## src/rtl/multicycle_control.sv

```systemverilog
// Moore-style multicycle sequencer stepping the shared ALU and memory port through each instruction.
// Define JUMP_EN to build the JUMP state (opcode 000100); otherwise that opcode is treated as illegal.
module multicycle_control (
  input  logic       clk,
  input  logic       nReset,
  input  logic [5:0] opCode,
  input  logic       memReady,
  output logic       pcWrite,
  output logic       pcWriteCond,
  output logic       iorD,
  output logic       memRead,
  output logic       memWrite,
  output logic       irWrite,
  output logic       memToReg,
  output logic       regWrite,
  output logic       regDst,
  output logic       aluSrcA,
  output logic [1:0] aluSrcB,
  output logic [1:0] aluOp,
  output logic [1:0] pcSource,
  output logic       illegal,
  output logic [3:0] state
);

  localparam logic [3:0] FETCH    = 4'd0;
  localparam logic [3:0] DECODE   = 4'd1;
  localparam logic [3:0] MEMADDR  = 4'd2;
  localparam logic [3:0] MEMREAD  = 4'd3;
  localparam logic [3:0] MEMWB    = 4'd4;
  localparam logic [3:0] MEMWRITE = 4'd5;
  localparam logic [3:0] EXECUTE  = 4'd6;
  localparam logic [3:0] RWB      = 4'd7;
  localparam logic [3:0] BRANCH   = 4'd8;
`ifdef JUMP_EN
  localparam logic [3:0] JUMP     = 4'd9;
`endif
  localparam logic [3:0] ILLEGAL  = 4'd15;

  logic [3:0] state_q, state_d;
  logic       illegal_q, illegal_d;

  always_comb begin
    state_d = state_q;
    case (state_q)
      FETCH:    if (memReady) state_d = DECODE;
      DECODE: begin
        case (opCode)
          6'b000000: state_d = EXECUTE;
          6'b000001: state_d = MEMADDR;
          6'b000010: state_d = MEMADDR;
          6'b000011: state_d = BRANCH;
`ifdef JUMP_EN
          6'b000100: state_d = JUMP;
`endif
          default:   state_d = ILLEGAL;
        endcase
      end
      MEMADDR:  state_d = (opCode == 6'b000001) ? MEMREAD : MEMWRITE;
      MEMREAD:  if (memReady) state_d = MEMWB;
      MEMWB:    state_d = FETCH;
      MEMWRITE: if (memReady) state_d = FETCH;
      EXECUTE:  state_d = RWB;
      RWB:      state_d = FETCH;
      BRANCH:   state_d = FETCH;
`ifdef JUMP_EN
      JUMP:     state_d = FETCH;
`endif
      ILLEGAL:  state_d = ILLEGAL;
      default:  state_d = FETCH;
    endcase
  end

  assign illegal_d = illegal_q | (state_d == ILLEGAL);

  always_ff @(posedge clk or negedge nReset) begin
    if (!nReset) begin
      state_q   <= FETCH;
      illegal_q <= 1'b0;
    end else begin
      state_q   <= state_d;
      illegal_q <= illegal_d;
    end
  end

  // Decoded from the state register alone; only FETCH's IR/PC loads look at memReady.
  always_comb begin
    pcWrite     = 1'b0;
    pcWriteCond = 1'b0;
    iorD        = 1'b0;
    memRead     = 1'b0;
    memWrite    = 1'b0;
    irWrite     = 1'b0;
    memToReg    = 1'b0;
    regWrite    = 1'b0;
    regDst      = 1'b0;
    aluSrcA     = 1'b0;
    aluSrcB     = 2'b00;
    aluOp       = 2'b00;
    pcSource    = 2'b00;
    if (nReset) begin
      case (state_q)
        FETCH: begin
          memRead = 1'b1;
          aluSrcB = 2'b01;
          irWrite = memReady;
          pcWrite = memReady;
        end
        DECODE:  aluSrcB = 2'b11;
        MEMADDR: begin
          aluSrcA = 1'b1;
          aluSrcB = 2'b10;
        end
        MEMREAD: begin
          memRead = 1'b1;
          iorD    = 1'b1;
        end
        MEMWB: begin
          regWrite = 1'b1;
          memToReg = 1'b1;
        end
        MEMWRITE: begin
          memWrite = 1'b1;
          iorD     = 1'b1;
        end
        EXECUTE: begin
          aluSrcA = 1'b1;
          aluOp   = 2'b10;
        end
        RWB: begin
          regWrite = 1'b1;
          regDst   = 1'b1;
        end
        BRANCH: begin
          aluSrcA     = 1'b1;
          aluOp       = 2'b01;
          pcWriteCond = 1'b1;
          pcSource    = 2'b01;
        end
`ifdef JUMP_EN
        JUMP: begin
          pcWrite  = 1'b1;
          pcSource = 2'b10;
        end
`endif
        default: ;
      endcase
    end
  end

  assign illegal = illegal_q & nReset;
  assign state   = nReset ? state_q : 4'd0;

endmodule

```

## config.mk

```make
export PLATFORM = ihp-sg13g2
export DESIGN_NAME = multicycle_control
export DESIGN_NICKNAME = d
export VERILOG_FILES = /design/src/rtl/multicycle_control.sv
export SDC_FILE = /design/constraint.sdc
export NUM_CORES = 1
export LEC_CHECK = 0
export BUFFER_PORTS_ARGS = -buffer_cell sg13g2_buf_4
export CAP_MARGIN = 20
export CORE_AREA = 18 18 81 84
export DETAILED_ROUTE_END_ITERATION = 12
export DIE_AREA = 0 0 99 102
export PLACE_DENSITY = 0.56
export SYNTH_ARGS = -nofsm -noshare
export SYNTH_HDL_FRONTEND = slang
export SYNTH_SLANG_ARGS = --single-unit
```

## constraint.sdc

```tcl
create_clock -name clk -period 2.2 [get_ports clk]
set_clock_uncertainty 0.2 [all_clocks]
set_input_delay 0.11 -clock clk [delete_from_list [all_inputs] [get_ports clk]]
set_output_delay 0.11 -clock clk [all_outputs]
set_load 0.01 [all_outputs]
```

## ihp-sg13g2_excerpts/config.mk

```make
# From ihp-sg13g2/config.mk (excerpt)
# A value set with ?= is a default, which the design's own settings replace.
export DONT_USE_CELLS += \
sg13g2_lgcp_1 \
sg13g2_sighold \
sg13g2_slgcp_1 \
sg13g2_dfrbp_2
export IO_PLACER_V ?= Metal2
export IO_PLACER_H ?= Metal3
export CORE_MARGIN ?= 17.5
export PLACE_DENSITY ?= 0.65
export MIN_ROUTING_LAYER    ?= Metal2
export MAX_ROUTING_LAYER    ?= Metal5
```

## ihp-sg13g2_excerpts/tech.lef

```lef
# From ihp-sg13g2/lef/sg13g2_tech.lef (excerpt)
LAYER Metal1
  TYPE ROUTING ;
  DIRECTION HORIZONTAL ;
  PITCH 0.42 ;
  WIDTH 0.16 ;
END Metal1
LAYER Metal2
  TYPE ROUTING ;
  DIRECTION VERTICAL ;
  PITCH 0.48 ;
  WIDTH 0.20 ;
END Metal2
LAYER Metal3
  TYPE ROUTING ;
  DIRECTION HORIZONTAL ;
  PITCH 0.42 ;
  WIDTH 0.20 ;
END Metal3
LAYER Metal4
  TYPE ROUTING ;
  DIRECTION VERTICAL ;
  PITCH 0.48 ;
  WIDTH 0.20 ;
END Metal4
LAYER Metal5
  TYPE ROUTING ;
  DIRECTION HORIZONTAL ;
  PITCH 0.42 ;
  WIDTH 0.20 ;
END Metal5
# From ihp-sg13g2/lef/sg13g2_stdcell.lef (excerpt)
SITE CoreSite
  CLASS CORE ;
  SIZE 0.48 BY 3.78 ;
END CoreSite
```

## ihp-sg13g2_excerpts/setRC.tcl

```tcl
# From ihp-sg13g2/setRC.tcl (excerpt)
# Resistance in kohm and capacitance in pF, per um of wire. Final timing uses extracted values instead.
set_layer_rc -layer Metal2 -resistance 2.53519E-03 -capacitance 1.69121E-04
set_layer_rc -layer Metal3 -resistance 1.54329E-03 -capacitance 1.82832E-04
set_layer_rc -layer Metal4 -resistance 6.31424E-04 -capacitance 1.66454E-04
set_layer_rc -layer Metal5 -resistance 6.84051E-04 -capacitance 8.57431E-05
set_wire_rc -signal -resistance 2.07259E-03 -capacitance 1.73072E-04
set_wire_rc -clock -resistance 2.48603E-03 -capacitance 1.44812E-04
```

## ihp-sg13g2_excerpts/cells.lib

```liberty
/* Parts of the Liberty data used for synthesis and timing (excerpt, values as in the source). It
   holds, for a selection of cell families, the type with the most total area after synthesis of the
   first run. Some cells of the worst setup path after synthesis of the first run are included.
   Delay tables are given for some arcs of that path. The other tables are samples, cut to their
   first index points. Other cells, attributes and tables are omitted. */
/* ihp-sg13g2/lib/sg13g2_stdcell_typ_1p20V_25C.lib */
library (sg13g2_stdcell_typ_1p20V_25C) {
  delay_model : table_lookup;
  capacitive_load_unit (1,pf);
  leakage_power_unit : "1pW";
  time_unit : "1ns";
  voltage_unit : "1V";
  nom_temperature : 25;
  nom_voltage : 1.2;
  operating_conditions (sg13g2_stdcell_typ_1p20V_25C) {
    process : 1;
    temperature : 25;
    voltage : 1.2;
  }
  power_lut_template (POWER_7x7ds1) {
    variable_1 : input_transition_time;
    variable_2 : total_output_net_capacitance;
  }
  lu_table_template (TIMING_DELAY_7x7ds1) {
    variable_1 : input_net_transition;
    variable_2 : total_output_net_capacitance;
  }
  power_lut_template (passive_POWER_7x1ds1) {
    variable_1 : input_transition_time;
  }
  cell (sg13g2_a21oi_1) {
    area : 9.072;
    cell_leakage_power : 114.477;
    pin (Y) {
      direction : "output";
      function : "!((A1*A2)+B1)";
      max_capacitance : 0.3;
    }
    pin (A1) {
      direction : "input";
      capacitance : 0.00301392;
    }
    pin (A2) {
      direction : "input";
      capacitance : 0.00304949;
    }
    pin (B1) {
      direction : "input";
      capacitance : 0.00287829;
    }
  }
  cell (sg13g2_buf_4) {
    area : 14.5152;
    pin (X) {
      direction : "output";
      function : "A";
      max_capacitance : 1.2;
      timing () {
        related_pin : "A";
        timing_sense : positive_unate;
        timing_type : combinational;
        cell_fall (TIMING_DELAY_7x7ds1) {
          index_1 ("0.0186, 0.0966, 0.174, 0.3294, 0.6408, 1.263, 2.5074");
          index_2 ("0.001, 0.0936, 0.156, 0.2592, 0.432, 0.72, 1.2");
          values ( \
            "0.0624446, 0.126646, 0.162059, 0.219971, 0.3164, 0.47678, 0.744084", \
            "0.0998451, 0.165055, 0.200625, 0.258456, 0.354944, 0.515315, 0.782426", \
            "0.124525, 0.191821, 0.227359, 0.285247, 0.381483, 0.541902, 0.809068", \
            "0.159644, 0.231784, 0.267445, 0.325087, 0.421314, 0.581694, 0.848629", \
            "0.206049, 0.287523, 0.324136, 0.381138, 0.476863, 0.636349, 0.903047", \
            "0.260422, 0.356317, 0.393672, 0.451581, 0.546171, 0.704788, 0.970741", \
            "0.316414, 0.433542, 0.476436, 0.536923, 0.632485, 0.792146, 1.05667" \
          );
        }
      }
    }
    pin (A) {
      direction : "input";
      capacitance : 0.00370215;
    }
  }
  cell (sg13g2_dfrbpq_1) {
    area : 48.9888;
    cell_leakage_power : 510.516;
    pin (Q) {
      direction : "output";
      function : "IQ";
      max_capacitance : 0.3;
      timing () {
        related_pin : "CLK";
        timing_sense : non_unate;
        timing_type : rising_edge;
        cell_fall (TIMING_DELAY_7x7ds1) {
          index_1 ("0.0186, 0.0966, 0.174, 0.3294, 0.6408, 1.263, 2.5074");
          index_2 ("0.001, 0.0234, 0.039, 0.0648, 0.108, 0.18, 0.3");
          values ( \
            "0.154285, 0.209118, 0.243731, 0.300859, 0.396453, 0.555453, 0.820278", \
            "0.191894, 0.246853, 0.281603, 0.338701, 0.434144, 0.593605, 0.857955", \
            "0.217177, 0.272107, 0.306819, 0.363899, 0.459339, 0.618299, 0.883161", \
            "0.253708, 0.308658, 0.343414, 0.400468, 0.495945, 0.654813, 0.919667", \
            "0.304544, 0.359502, 0.394272, 0.451322, 0.546755, 0.705678, 0.97054", \
            "0.373717, 0.428682, 0.463415, 0.520528, 0.615938, 0.774976, 1.03977", \
            "0.460282, 0.51517, 0.549932, 0.607023, 0.702482, 0.861511, 1.12629" \
          );
        }
      }
    }
    pin (CLK) {
      direction : "input";
      capacitance : 0.00276968;
      internal_power () {
        rise_power (passive_POWER_7x1ds1) {
          index_1 ("0.0186, 0.0966, 0.174");
          values ( \
            "0.0110468, 0.0106605, 0.0106869" \
          );
        }
      }
    }
    pin (D) {
      direction : "input";
      capacitance : 0.00141962;
    }
    pin (RESET_B) {
      direction : "input";
      capacitance : 0.00508666;
    }
    ff (IQ,IQN) {
      clear : "RESET_B'";
      clocked_on : "CLK";
      next_state : "D";
    }
  }
  cell (sg13g2_nand2b_1) {
    area : 9.072;
    cell_leakage_power : 128.618;
    pin (Y) {
      direction : "output";
      function : "!(!A_N*B)";
      max_capacitance : 0.3;
    }
    pin (A_N) {
      direction : "input";
      capacitance : 0.00224218;
    }
    pin (B) {
      direction : "input";
      capacitance : 0.00302537;
    }
  }
  cell (sg13g2_nor2_1) {
    area : 7.2576;
    cell_leakage_power : 82.9235;
    pin (Y) {
      direction : "output";
      function : "!(A+B)";
      max_capacitance : 0.3;
      internal_power () {
        related_pin : "B";
        rise_power (POWER_7x7ds1) {
          index_1 ("0.0186, 0.0966, 0.174");
          index_2 ("0.001, 0.0234");
          values ( \
            "0.00214703, 0.00254861", \
            "0.00206685, 0.00230515", \
            "0.00221496, 0.00228389" \
          );
        }
      }
    }
    pin (A) {
      direction : "input";
      capacitance : 0.00304068;
    }
    pin (B) {
      direction : "input";
      capacitance : 0.00291906;
    }
  }
  cell (sg13g2_o21ai_1) {
    area : 9.072;
    cell_leakage_power : 126.64;
    pin (Y) {
      direction : "output";
      function : "!((A1+A2)*B1)";
      max_capacitance : 0.3;
    }
    pin (A1) {
      direction : "input";
      capacitance : 0.00337155;
    }
    pin (A2) {
      direction : "input";
      capacitance : 0.0033406;
    }
    pin (B1) {
      direction : "input";
      capacitance : 0.00320963;
    }
  }
  cell (sg13g2_or2_1) {
    area : 9.072;
    pin (X) {
      direction : "output";
      function : "(A+B)";
      max_capacitance : 0.3;
      timing () {
        related_pin : "B";
        timing_sense : positive_unate;
        timing_type : combinational;
        cell_fall (TIMING_DELAY_7x7ds1) {
          index_1 ("0.0186, 0.0966, 0.174, 0.3294, 0.6408, 1.263, 2.5074");
          index_2 ("0.001, 0.0234, 0.039, 0.0648, 0.108, 0.18, 0.3");
          values ( \
            "0.0860163, 0.150795, 0.186651, 0.244755, 0.340859, 0.500857, 0.767174", \
            "0.117977, 0.183621, 0.219802, 0.277703, 0.373874, 0.533891, 0.800031", \
            "0.140645, 0.207804, 0.244218, 0.302437, 0.398807, 0.558768, 0.825166", \
            "0.173712, 0.24389, 0.280525, 0.338969, 0.435678, 0.595908, 0.862273", \
            "0.219241, 0.296161, 0.333912, 0.39195, 0.488291, 0.648049, 0.914875", \
            "0.278542, 0.368128, 0.406942, 0.465618, 0.561354, 0.720658, 0.987016", \
            "0.355177, 0.464747, 0.507278, 0.568846, 0.667107, 0.827075, 1.09223" \
          );
        }
      }
    }
    pin (A) {
      direction : "input";
      capacitance : 0.00246875;
    }
    pin (B) {
      direction : "input";
      capacitance : 0.00229712;
    }
  }
}
```

# The excerpt's cells in the synthesized netlist of the first run
synth_cell_usage:
  columns: ["lib_cell", "n", "total_area_um2"]
  rows:
  - ["dfrbpq_1", 5, 244.9]
  - ["nor2_1", 10, 72.6]
  - ["nand2b_1", 7, 63.5]
  - ["o21ai_1", 6, 54.4]
  - ["a21oi_1", 5, 45.4]
  - ["or2_1", 2, 18.1]
  - ["buf_4", 1, 14.5]
  - ["types not in the excerpt (22)", 45, 453.5]
  - ["total", 81, 967.0]

# Cell delays on the worst setup path before layout of the first run
# OpenSTA, ideal clock, no wires.
synth_path_start:
  kind: "flip-flop to output port"
  launch_clock_arrival_ns: 0.0000
synth_arcs:
  columns: ["lib_cell", "arc", "edge_in_out", "in_slew_ns", "fanout", "output_load_pF", "cell_delay_ns", "out_arrival_ns"]
  rows:
  - ["dfrbpq_1", "CLK->Q", "rise->fall", 0.0000, 6, 0.0220, 0.1966, 0.1966]
  - ["or2_1", "B->X", "fall->fall", 0.0746, 1, 0.0036, 0.1164, 0.3130]
  - ["buf_4", "A->X", "fall->fall", 0.0306, 6, 0.0199, 0.0813, 0.3943]
  - ["nor4_1", "D->Y", "fall->rise", 0.0305, 2, 0.0123, 0.2109, 0.6052]
  - ["buf_1", "A->X", "rise->rise", 0.2656, 1, 0.0100, 0.1485, 0.7538]
synth_capture:
  arrival_ns: 0.7538
  t_required_ns: 1.8900
  path_slack_ns: 1.1362

==> flow_summary_export.csv, run 1 <==
group,metric,value,unit
run_status,outcome,"finished clean",
sta,drv_fanout,0,
cts,cts.reportedPaths.clkPinSlew,40,ps
pwr,clockPowerShare,8.0,%
sta,slew_viol_final,0,
global_routing,overflow,0,
pwr,ir_drop,3.26,mV
placed_design,place_ws,1010,ps
final_layout,final_nets,121,
floorplanning,core,4010,µm²
worst_setup_path,crit_path_start_kind,"primary input",
cts,htree_levels,1,
synthesis,synthFlopType,"dfrbpq_1",
worst_hold_path,hp-class,"in2reg",
sta,fin_setup_tns,0,ps
final_layout,mostFrequentLayoutCells,"buf_4, nor2_1, nand2b_1",
synthesis,ys_warn_count,1,
pwr,p_sw,0.255,mW
global_routing,grt_use_metal4,0,%
worst_setup_path,required,1890,ps
global_routing,grt_max_degree,9,
sta,max_freq,711,MHz
sta,setup_viol,0,
floorplanning,start_util,24.1,%
pwr,p_leak,172,nW
routing,ant_nets,0,
final_layout,syn_to_final_growth,42.0,%
routing,wl_per_cell,22.4,µm
worst_setup_path,cp-end-kind,"output pin",
routing,drt-vias-per-instance,5.51,
floorplanning,die_area,10100,µm²
cts,cts_made_buffers,3,
global_routing,busiest_layer,"Metal2",
routing,num_vias,612,
synthesis,synth_cell_types,29,
placed_design,place_hpwl,2100,µm
worst_setup_path,path_class,"in2out",
synthesis,synth_area,967,µm²
global_routing,grt_use_metal2,10.4,%
sta,worst_pin_slew,219,ps
sta,max_slew_margin,91.2,%
worst_setup_path,worstPathArrival,1100,ps
sta,rsz0062_at_grt,"false",
floorplanning,die_x,99,µm
floorplanning,rows,17,
sta,finalHoldViolCount,0,
routing,drtIter0Drc,40,
worst_setup_path,path_max_fanout,6,
synthesis,syn_nets,90,
global_routing,grt_usage,3.67,%
global_routing,grt_pass1_vias,593,
pwr,internal_power,0.386,mW
cts,cts_sinks,5,
floorplanning,num_tap_cells,0,
cts,clockRootBuffer,"buf_2",
floorplanning,die_y,102,µm
synthesis,syn-instance-count,81,
floorplanning,ios,30,
routing,totalWireLength,2480,µm
placed_design,gp_congestion,0.525,
synthesis,synth-seq-cells,5,
synthesis,ys_seq_area_share,25.3,%
pwr,combinationalPowerShare,60.2,%
pwr,power_frac_seq,31.8,%
global_routing,grt_pass1_wl,4040,µm
routing,first_pass_iters,4,
cts,cts_tree,"built",
sta,period_needed,1410,ps
final_layout,final_common_cell,"buf_4",
global_routing,metal3_usage,4.83,%
pwr,switching_share,39.7,%
global_routing,antenna_found_initial,0,
final_layout,drive_above_1_share,30.6,%
final_layout,seqCellArea,245,µm²
final_layout,fill_cells,282,
synthesis,avgSynthCellArea,11.9,µm²
final_layout,antenna_cells,0,
pwr,power_density,467,nW/µm²
placed_design,io_buffers,28,
sta,finalWorstSetupSlack,794,ps
routing,drc,0,
flow_run,drv_cap,0,
cts,cts_max_path_buffers,2,
cts,postCtsSetupRepairBufs,0,
final_layout,multiInputGateArea,595,µm²
sta,finalCritPeriodShare,63.9,%
cts,worstSkewPairLatency,140,ps
==> power groups by stage <==
| stage | Sequential (mW) | Clock, mW | Combinational (mW) |
|---|---|---|---|
| floorplan | 0.194 | 0 | 0.270 |
| global placement | 0.206 | 0 | 0.394 |
| detailed placement | 0.205 | 0 | 0.389 |
| CTS | 0.204 | 0.0521 | 0.389 |
| global route | 0.210 | 0.0573 | 0.433 |
| finish | 0.204 | 0.0514 | 0.386 |
==> final timing paths <==
check,start,end,slack [ps],cells after the start
min reg2reg,illegal_q,illegal_q,80,1
min in group asynchronous,nReset,state_q[1],330,2
max in group asynchronous,nReset,state_q[2],1250,3
max,nReset,regWrite,790,6
min,opCode[0],state_q[3],70,4
max reg2reg,state_q[3],state_q[0],1030,5
==> through the flow <==
stage	util [%]	total power, mW	hold WS [ps]	cells	area, µm²
floorplan	-	0.465	7.01	81	967
global placement	33.0	0.600	71.4	106	1320
detailed placement	33.0	0.594	77.6	106	1320
CTS	34.3	0.645	59.5	111	1370
global route	34.3	0.700	67.8	111	1370
finish	34.3	0.641	67.0	111	1370
==> critical path, cell delays in order <==
cell and delay, ps:
dlygate4sd3_1 350, buf_4 110, nand2b_1 110, nor4_1 200
or2_1 130, buf_4 90
==> routing by layer <==
metal | vias up | routed length (µm) | part of all wire, %
Metal1 | 337 | - | -
Metal2 | 265 | 1540 | 62
Metal3 | 10 | 902 | 36
Metal4 | 0 | 36 | 1.5
Metal5 | - | 0 | 0
==> layout make-up <==
class                      instances  share of cell area, %
inverter                           6                   2.51
multi-input combinational         61                   43.3
sequential                         5                   17.8
tie                                1                  0.528
timing repair buffer              34                   33.4
clock buffer                       3                   1.98
clock inverter                     1                  0.396
==> cell usage after synthesis (all sizes together), types with 2 or more instances <==
| library cell | instances | share of area, % |
|---|---|---|
| nor2 | 10 | 7.5 |
| buf | 8 | 8.8 |
| nand2b | 7 | 6.6 |
| inv | 6 | 3.6 |
| o21ai | 6 | 5.6 |
| a21oi | 5 | 4.7 |
| dfrbpq | 5 | 25 |
| nor3 | 5 | 5.4 |
| nor4 | 5 | 6.8 |
| nand2 | 4 | 3.0 |
| and2 | 3 | 2.8 |
| nand3 | 3 | 2.8 |
| a22oi | 2 | 2.2 |
| or2 | 2 | 1.9 |
| or3 | 2 | 2.6 |
==> kinds of logic after synthesis <==
| family | Yosys count | synth area share (%) |
|---|---|---|
| buf+inv | 14 | 12.4 |
| mux | 1 | 1.88 |
| compound gates | 13 | 12.6 |
| xor+xnor | 1 | 1.50 |
| other cells | 1 | 0.751 |
| flops | 5 | 25.3 |
| simple gates | 46 | 45.6 |
==> what timing repair did <==
action	in CTS	in global routing
endpoints found under the hold margin	1	0
hold buffers	1	0
gates resized for setup	0	0
endpoints found under the setup margin	0	0
==> sequential cells by signal (all words and copies together) (netlist names) <==
| name | cells |
|---|---|
| state_q | 4 |
| illegal_q | 1 |
No activity file was read; power rests on OpenSTA's default activity.
==> run 2: changes to the inputs <==
ABC_AREA = 1   (was not set)
PLACE_DENSITY = 0.54   (was 0.56)
clock period = 1.4 ns   (was 2.2 ns; I/O delays follow)
==> run 2 against run 1 <==
Clock-buffer cell count unchanged. First-iteration DRC count increased by 23%. Register-to-register slack got worse by 980 ps. Highest routed layer unchanged.
==> flow_summary_export.csv, run 2 <==
group,metric,value,unit
worst_setup_path,crit_slowest_cell,"dlygate4sd3_1",
floorplanning,die_area,10100,µm²
floorplanning,die_x,99,µm
final_layout,fin_cells,122,
routing,drt-metal2-wl,1250,µm
synthesis,ys_seq_area_share,26.4,%
global_routing,grt_usage,3.56,%
routing,drtIter0Drc,49,
global_routing,grt_pass1_wl,4050,µm
worst_hold_path,hp-start,"opCode[1]",
sta,fin_setup_tns,0,ps
final_layout,drive_above_1_share,37.7,%
cts,cts_tree,"built",
flow_run,drv_cap,0,
final_layout,reg.largest.list,"state_q: 4 flops, illegal_q: 1 flops",
worst_setup_path,max_stage_delay,380,ps
worst_setup_path,path_max_fanout,5,
sta,finalHoldViolCount,0,
final_layout,syn_to_final_growth,51.0,%
synthesis,synth_area,929,µm²
sta,slew_viol_final,0,
floorplanning,num_tap_cells,0,
worst_setup_path,path_class,"reg2reg",
worst_setup_path,crit_path_start,"state_q[0]",
worst_setup_path,crit-reg2reg-launch,"state_q[0]",
floorplanning,start_util,23.2,%
floorplanning,rows,17,
sta,worst_pin_slew,145,ps
routing,metal3_wirelength,1090,µm
sta,setup_viol,0,
synthesis,synth_top_area_share,26.4,%
worst_setup_path,worstPathArrival,1180,ps
routing,drc,0,
routing,routed.top_layer,"Metal4",
global_routing,overflow,0,
global_routing,antenna_found_initial,0,
final_layout,final_nets,132,
cts,worstSkewPairLatency,140,ps
placed_design,io_buffers,28,
cts,cts.reportedPaths.clkPinSlew,40,ps
sta,finalCritPeriodShare,96.5,%
global_routing,grt_pass1_vias,666,
cts,cts_made_buffers,3,
final_layout,largest-register,"state_q",
floorplanning,core,4010,µm²
worst_setup_path,cp-end-kind,"register",
synthesis,ys_warn_count,1,
pwr,ir_drop,3.74,mV
worst_setup_path,crit_path_start_kind,"register",
routing,num_vias,603,
sta,period_needed,1350,ps
synthesis,synthFlopType,"dfrbpq_1",
pwr,p_leak,169,nW
sta,max_freq,740,MHz
placed_design,gp_congestion,0.514,
synthesis,netlist_top_cells_count,"nand2_1, nor2_1, inv_1, nand3_1, dfrbpq_1",
cts,htree_levels,1,
worst_hold_path,hp-class,"in2reg",
cts,clockRootBuffer,"buf_2",
placed_design,place_hpwl,2070,µm
routing,ant_nets,0,
final_layout,multiInputGateArea,561,µm²
pwr,power_density,634,nW/µm²
sta,max_slew_margin,94.2,%
routing,wl_per_cell,19.4,µm
placed_design,post-place-cells,115,
final_layout,mostFrequentLayoutCells,"buf_4, nand2_1, nor2_1",
routing,first_pass_iters,4,
synthesis,synth_cell_types,21,
cts,postCtsSetupRepairBufs,0,
final_layout,antenna_cells,0,
worst_setup_path,cp.buffers_inverters,2,
cts,cts_max_path_buffers,2,
floorplanning,ios,30,
global_routing,grt_max_degree,8,
routing,drt-vias-per-instance,4.94,
floorplanning,die_y,102,µm
worst_setup_path,required,1230,ps
run_status,outcome,"finished clean",
sta,drv_fanout,0,
final_layout,seqCellArea,247,µm²
worst_setup_path,path_cells,"nand2_2 > nor2_2 > inv_1 > nor3_2 > dlygate4sd3_1 > nor2_1 > nand2_1",
final_layout,final_util,35.0,%
sta,rsz0062_at_grt,"true",
final_layout,largest_reg_flops,4,
worst_setup_path,cpLargestDelayFamily,"buffers and inverters",
synthesis,synth-seq-cells,5,
synthesis,avgSynthCellArea,10.3,µm²
synthesis,synth.most_common_cell,"nand2_1",
synthesis,syn_nets,99,
sta,whs,30.9,ps
final_layout,final_common_cell,"buf_4",
synthesis,syn-instance-count,90,
routing,totalWireLength,2360,µm
final_layout,fill_cells,288,
synthesis,netlist_top_cells_area,"dfrbpq_1, nand2_1, nor2_1",
routing,dr_wl_metal4,24,µm
synthesis,yosysTopAreaCell,"dfrbpq_1",
cts,cts_sinks,5,
[run 2: path summary, 6_finish.rpt]
path                              end  slack, ps  cells after the start
setup / recovery           state_q[2]         50                      7
setup reg to reg           state_q[2]         50                      7
min in group asynchronous  state_q[2]        300                      2
hold reg to reg             illegal_q        110                      1
hold / removal             state_q[3]         30                      5
max in group asynchronous  state_q[1]        510                      3
[run 2: area by class of cell]
type	instances	area share [%]
clock buffers	3	1.94
clock inverters	1	0.388
inverters	15	6.60
multi-input cells	65	40.0
flip-flops and latches	5	17.6
tie cells	1	0.517
repair buffers	32	33.0
[run 2: what timing repair did]
item	CTS	global route
hold buffers	3	0
gates resized for setup	0	3
endpoints found under the hold margin	3	0
endpoints found under the setup margin	0	6
[run 2: kinds of logic after synthesis]
group / Yosys count / share of synthesized area, %
buffers and inverters: 19 / 12.9
AOI/OAI and AO/OA: 5 / 4.88
and+or+nand+nor: 60 / 55.1
DFF: 5 / 26.4
other: 1 / 0.781
[run 2: worst min-delay path: stages]
cell	delay (ps)
buf_4	60
nand2_1	40
inv_1	40
nand2_1	40
nand3_1	80
[run 2: report_power, final]
| group | internal, mW | switching, mW | total (mW) |
|---|---|---|---|
| sequential | 0.268 | 0.0505 | 0.318 |
| clock | 0.0441 | 0.0363 | 0.0806 |
| combinational | 0.230 | 0.260 | 0.490 |
[run 2: layer usage]
layer / track usage [%] / up-vias
Metal2: 9.36 / 256
Metal1: - / 339
Metal3: 5.28 / 8
Metal4: 0 / 0
Metal5: 0 / -
[run 2: through the flow]
stage	worst slack (ps)	total power, mW	instance area [µm²]
2_1_floorplan	443	0.593	929
3_3_place_gp	300	0.803	1310
3_5_place_dp	321	0.804	1310
4_1_cts	34.8	0.892	1400
5_1_grt	-47.3	0.970	1400
6_report	48.3	0.889	1400
==> run 3: changes to the inputs <==
--- a/config.mk
+++ b/config.mk
@@ -14,2 +14,3 @@
 export PLACE_DENSITY = 0.54
+export SLEW_MARGIN = 0
 export SYNTH_ARGS = -nofsm -noshare
==> constraint.sdc (replaced) <==
create_clock -name clk -period 1.4 [get_ports clk]
set_clock_uncertainty 0.2 [all_clocks]
set_input_delay 0.28 -clock clk [delete_from_list [all_inputs] [get_ports clk]]
set_output_delay 0.28 -clock clk [all_outputs]
set_load 0.01 [all_outputs]
==> run 3 against run 2 <==
Global-route usage barely moved. Clock power is 0.7% higher. First-iteration DRC count is 33% lower. Sequential cell count unchanged. Final cell count grew 4.1%. Via count grew 1.5%. Fmax grew 1.5%. Critical path type is now reg2out. Highest routed layer is now Metal3.
==> flow_summary_export.csv, run 3 (synthesis gave the netlist of run 2 again) <==
group,metric,value,unit
cts,cts_made_buffers,3,
routing,num_vias,612,
worst_setup_path,required,920,ps
pwr,internal_power,0.569,mW
pwr,power,0.925,mW
sta,setup_viol,0,
floorplanning,start_util,23.2,%
run_status,outcome,"finished clean",
placed_design,io_buffers,28,
final_layout,antenna_cells,0,
final_layout,largest-register,"state_q",
worst_setup_path,cp.depth,5,
worst_setup_path,path_class,"reg2out",
cts,hold_buffers,0,
cts,htree_levels,1,
placed_design,gp_congestion,0.514,
pwr,p_leak,170,nW
worst_setup_path,crit_slowest_cell,"dfrbpq_2",
floorplanning,die_x,99,µm
final_layout,multiInputGateArea,561,µm²
floorplanning,die_area,10100,µm²
worst_hold_path,hold_depth,1,
routing,drt-metal2-wl,1290,µm
final_layout,seqCellArea,252,µm²
sta,max_slew_margin,92.5,%
worst_setup_path,path_cells,"nor2_2 > buf_2 > nand3_1 > o21ai_1 > buf_4",
worst_setup_path,cp.buffers_inverters,2,
sta,finalCritPeriodShare,95.2,%
worst_hold_path,hp-class,"reg2reg",
routing,drt-vias-per-instance,4.82,
final_layout,fin_area,1420,µm²
pwr,power_density,652,nW/µm²
routing,dr_wl_metal4,0,µm
worst_setup_path,cp-end-kind,"output pin",
floorplanning,die_y,102,µm
final_layout,final_nets,137,
final_layout,final_common_cell,"buf_4",
placed_design,placed_area,1340,µm²
floorplanning,ios,30,
worst_setup_path,crit_path_start_kind,"register",
sta,fin_setup_tns,0,ps
flow_run,drv_cap,0,
pwr,power_frac_seq,34.7,%
global_routing,grt_pass1_wl,4060,µm
final_layout,drive_above_1_share,39.4,%
global_routing,grt_max_degree,9,
placed_design,place_hpwl,2090,µm
worst_setup_path,worstPathArrival,850,ps
cts,worstSkewPairLatency,140,ps
final_layout,mostFrequentLayoutCells,"buf_4, nand2_1, nor2_1",
final_layout,syn_to_final_growth,52.7,%
worst_setup_path,path_max_fanout,5,
sta,max_freq,751,MHz
global_routing,grt_usage,3.60,%
cts,clockRootBuffer,"buf_2",
sta,period_needed,1330,ps
pwr,clockPowerShare,8.8,%
routing,drc,0,
sta,worst_pin_slew,187,ps
worst_setup_path,cpLargestDelayFamily,"buffers and inverters",
global_routing,antenna_found_initial,0,
final_layout,reg.largest.list,"state_q: 4 flops, illegal_q: 1 flops",
pwr,switching_share,38.5,%
cts,cts_max_path_buffers,2,
sta,drv_fanout,0,
worst_setup_path,rr_worst_depth,8,
final_layout,fill_cells,278,
pwr,ir_drop,5.15,mV
routing,ant_nets,0,
routing,first_pass_iters,3,
sta,slew_viol_final,0,
global_routing,grt_pass1_vias,647,
routing,totalWireLength,2410,µm
final_layout,largest_reg_flops,4,
global_routing,overflow,0,
cts,cts.reportedPaths.clkPinSlew,40,ps
floorplanning,rows,17,
cts,cts_sinks,5,
sta,finalHoldViolCount,0,
worst_setup_path,max_stage_delay,210,ps
pwr,p_sw,0.356,mW
pwr,combinationalPowerShare,56.5,%
routing,drtIter0Drc,33,
cts,cts_tree,"built",
floorplanning,num_tap_cells,0,
routing,metal3_wirelength,1120,µm
routing,wl_per_cell,19.0,µm
floorplanning,core,4010,µm²
## run 3: repair_timing
item,CTS,global route
pin swaps,0,4
setup endpoints to repair,1,7
setup buffers,0,5
resized for setup,1,6
## run 3: worst register-to-register path, stage delays in order (launching register included)
cell	delay, ps
dfrbpq_2	210
inv_4	40
nand2_2	80
nor2_2	80
buf_1	100
nand2_2	80
o21ai_1	70
nor2_1	60
nand2b_2	30
## run 3: metrics by stage
step	util, %	hold slack, ps	cells	setup slack [ps]
global placement	33.3	101	118	94.5
floorplan	-	82.1	90	220
finish	35.4	124	127	67.7
detailed placement	33.3	117	118	77.4
global route	35.4	154	127	-12.4
CTS	34.2	133	122	27.6
## run 3: power groups by stage
stage / sequential [mW] / clock (mW) / combinational (mW)
after floorplan: 0.304 / 0 / 0.289
after CTS: 0.314 / 0.0814 / 0.498
after global placement: 0.316 / 0 / 0.498
after detailed placement: 0.314 / 0 / 0.496
final: 0.321 / 0.0812 / 0.522
after global routing: 0.328 / 0.0908 / 0.588
## run 3: final timing paths
| path | end | slack, ps | startpoint |
|---|---|---|---|
| worst min register to register | illegal_q | 120 | illegal_q |
| worst max register to register | state_q[0] | 340 | state_q[1] |
| worst min-delay path | illegal_q | 120 | illegal_q |
| worst max-delay path | iorD | 70 | state_q[2] |
| min in group asynchronous | state_q[0] | 340 | nReset |
| max in group asynchronous | state_q[3] | 640 | nReset |
## run 3: per-layer routing
layer   vias to the layer above  GRT usage [%]  share of wire [%]
Metal5                        -              0                  0
Metal4                        0              0                  0
Metal2                      264           9.03                 54
Metal1                      348              -                  -
Metal3                        0           5.69                 46
## run 3: area by class of cell
cell class,count,area share (%)
clock buffer,3,1.92
clock inverter,1,0.384
inverter,15,6.52
multi-input combinational,65,39.5
sequential,5,17.8
tie,1,0.512
timing repair buffer,37,33.4
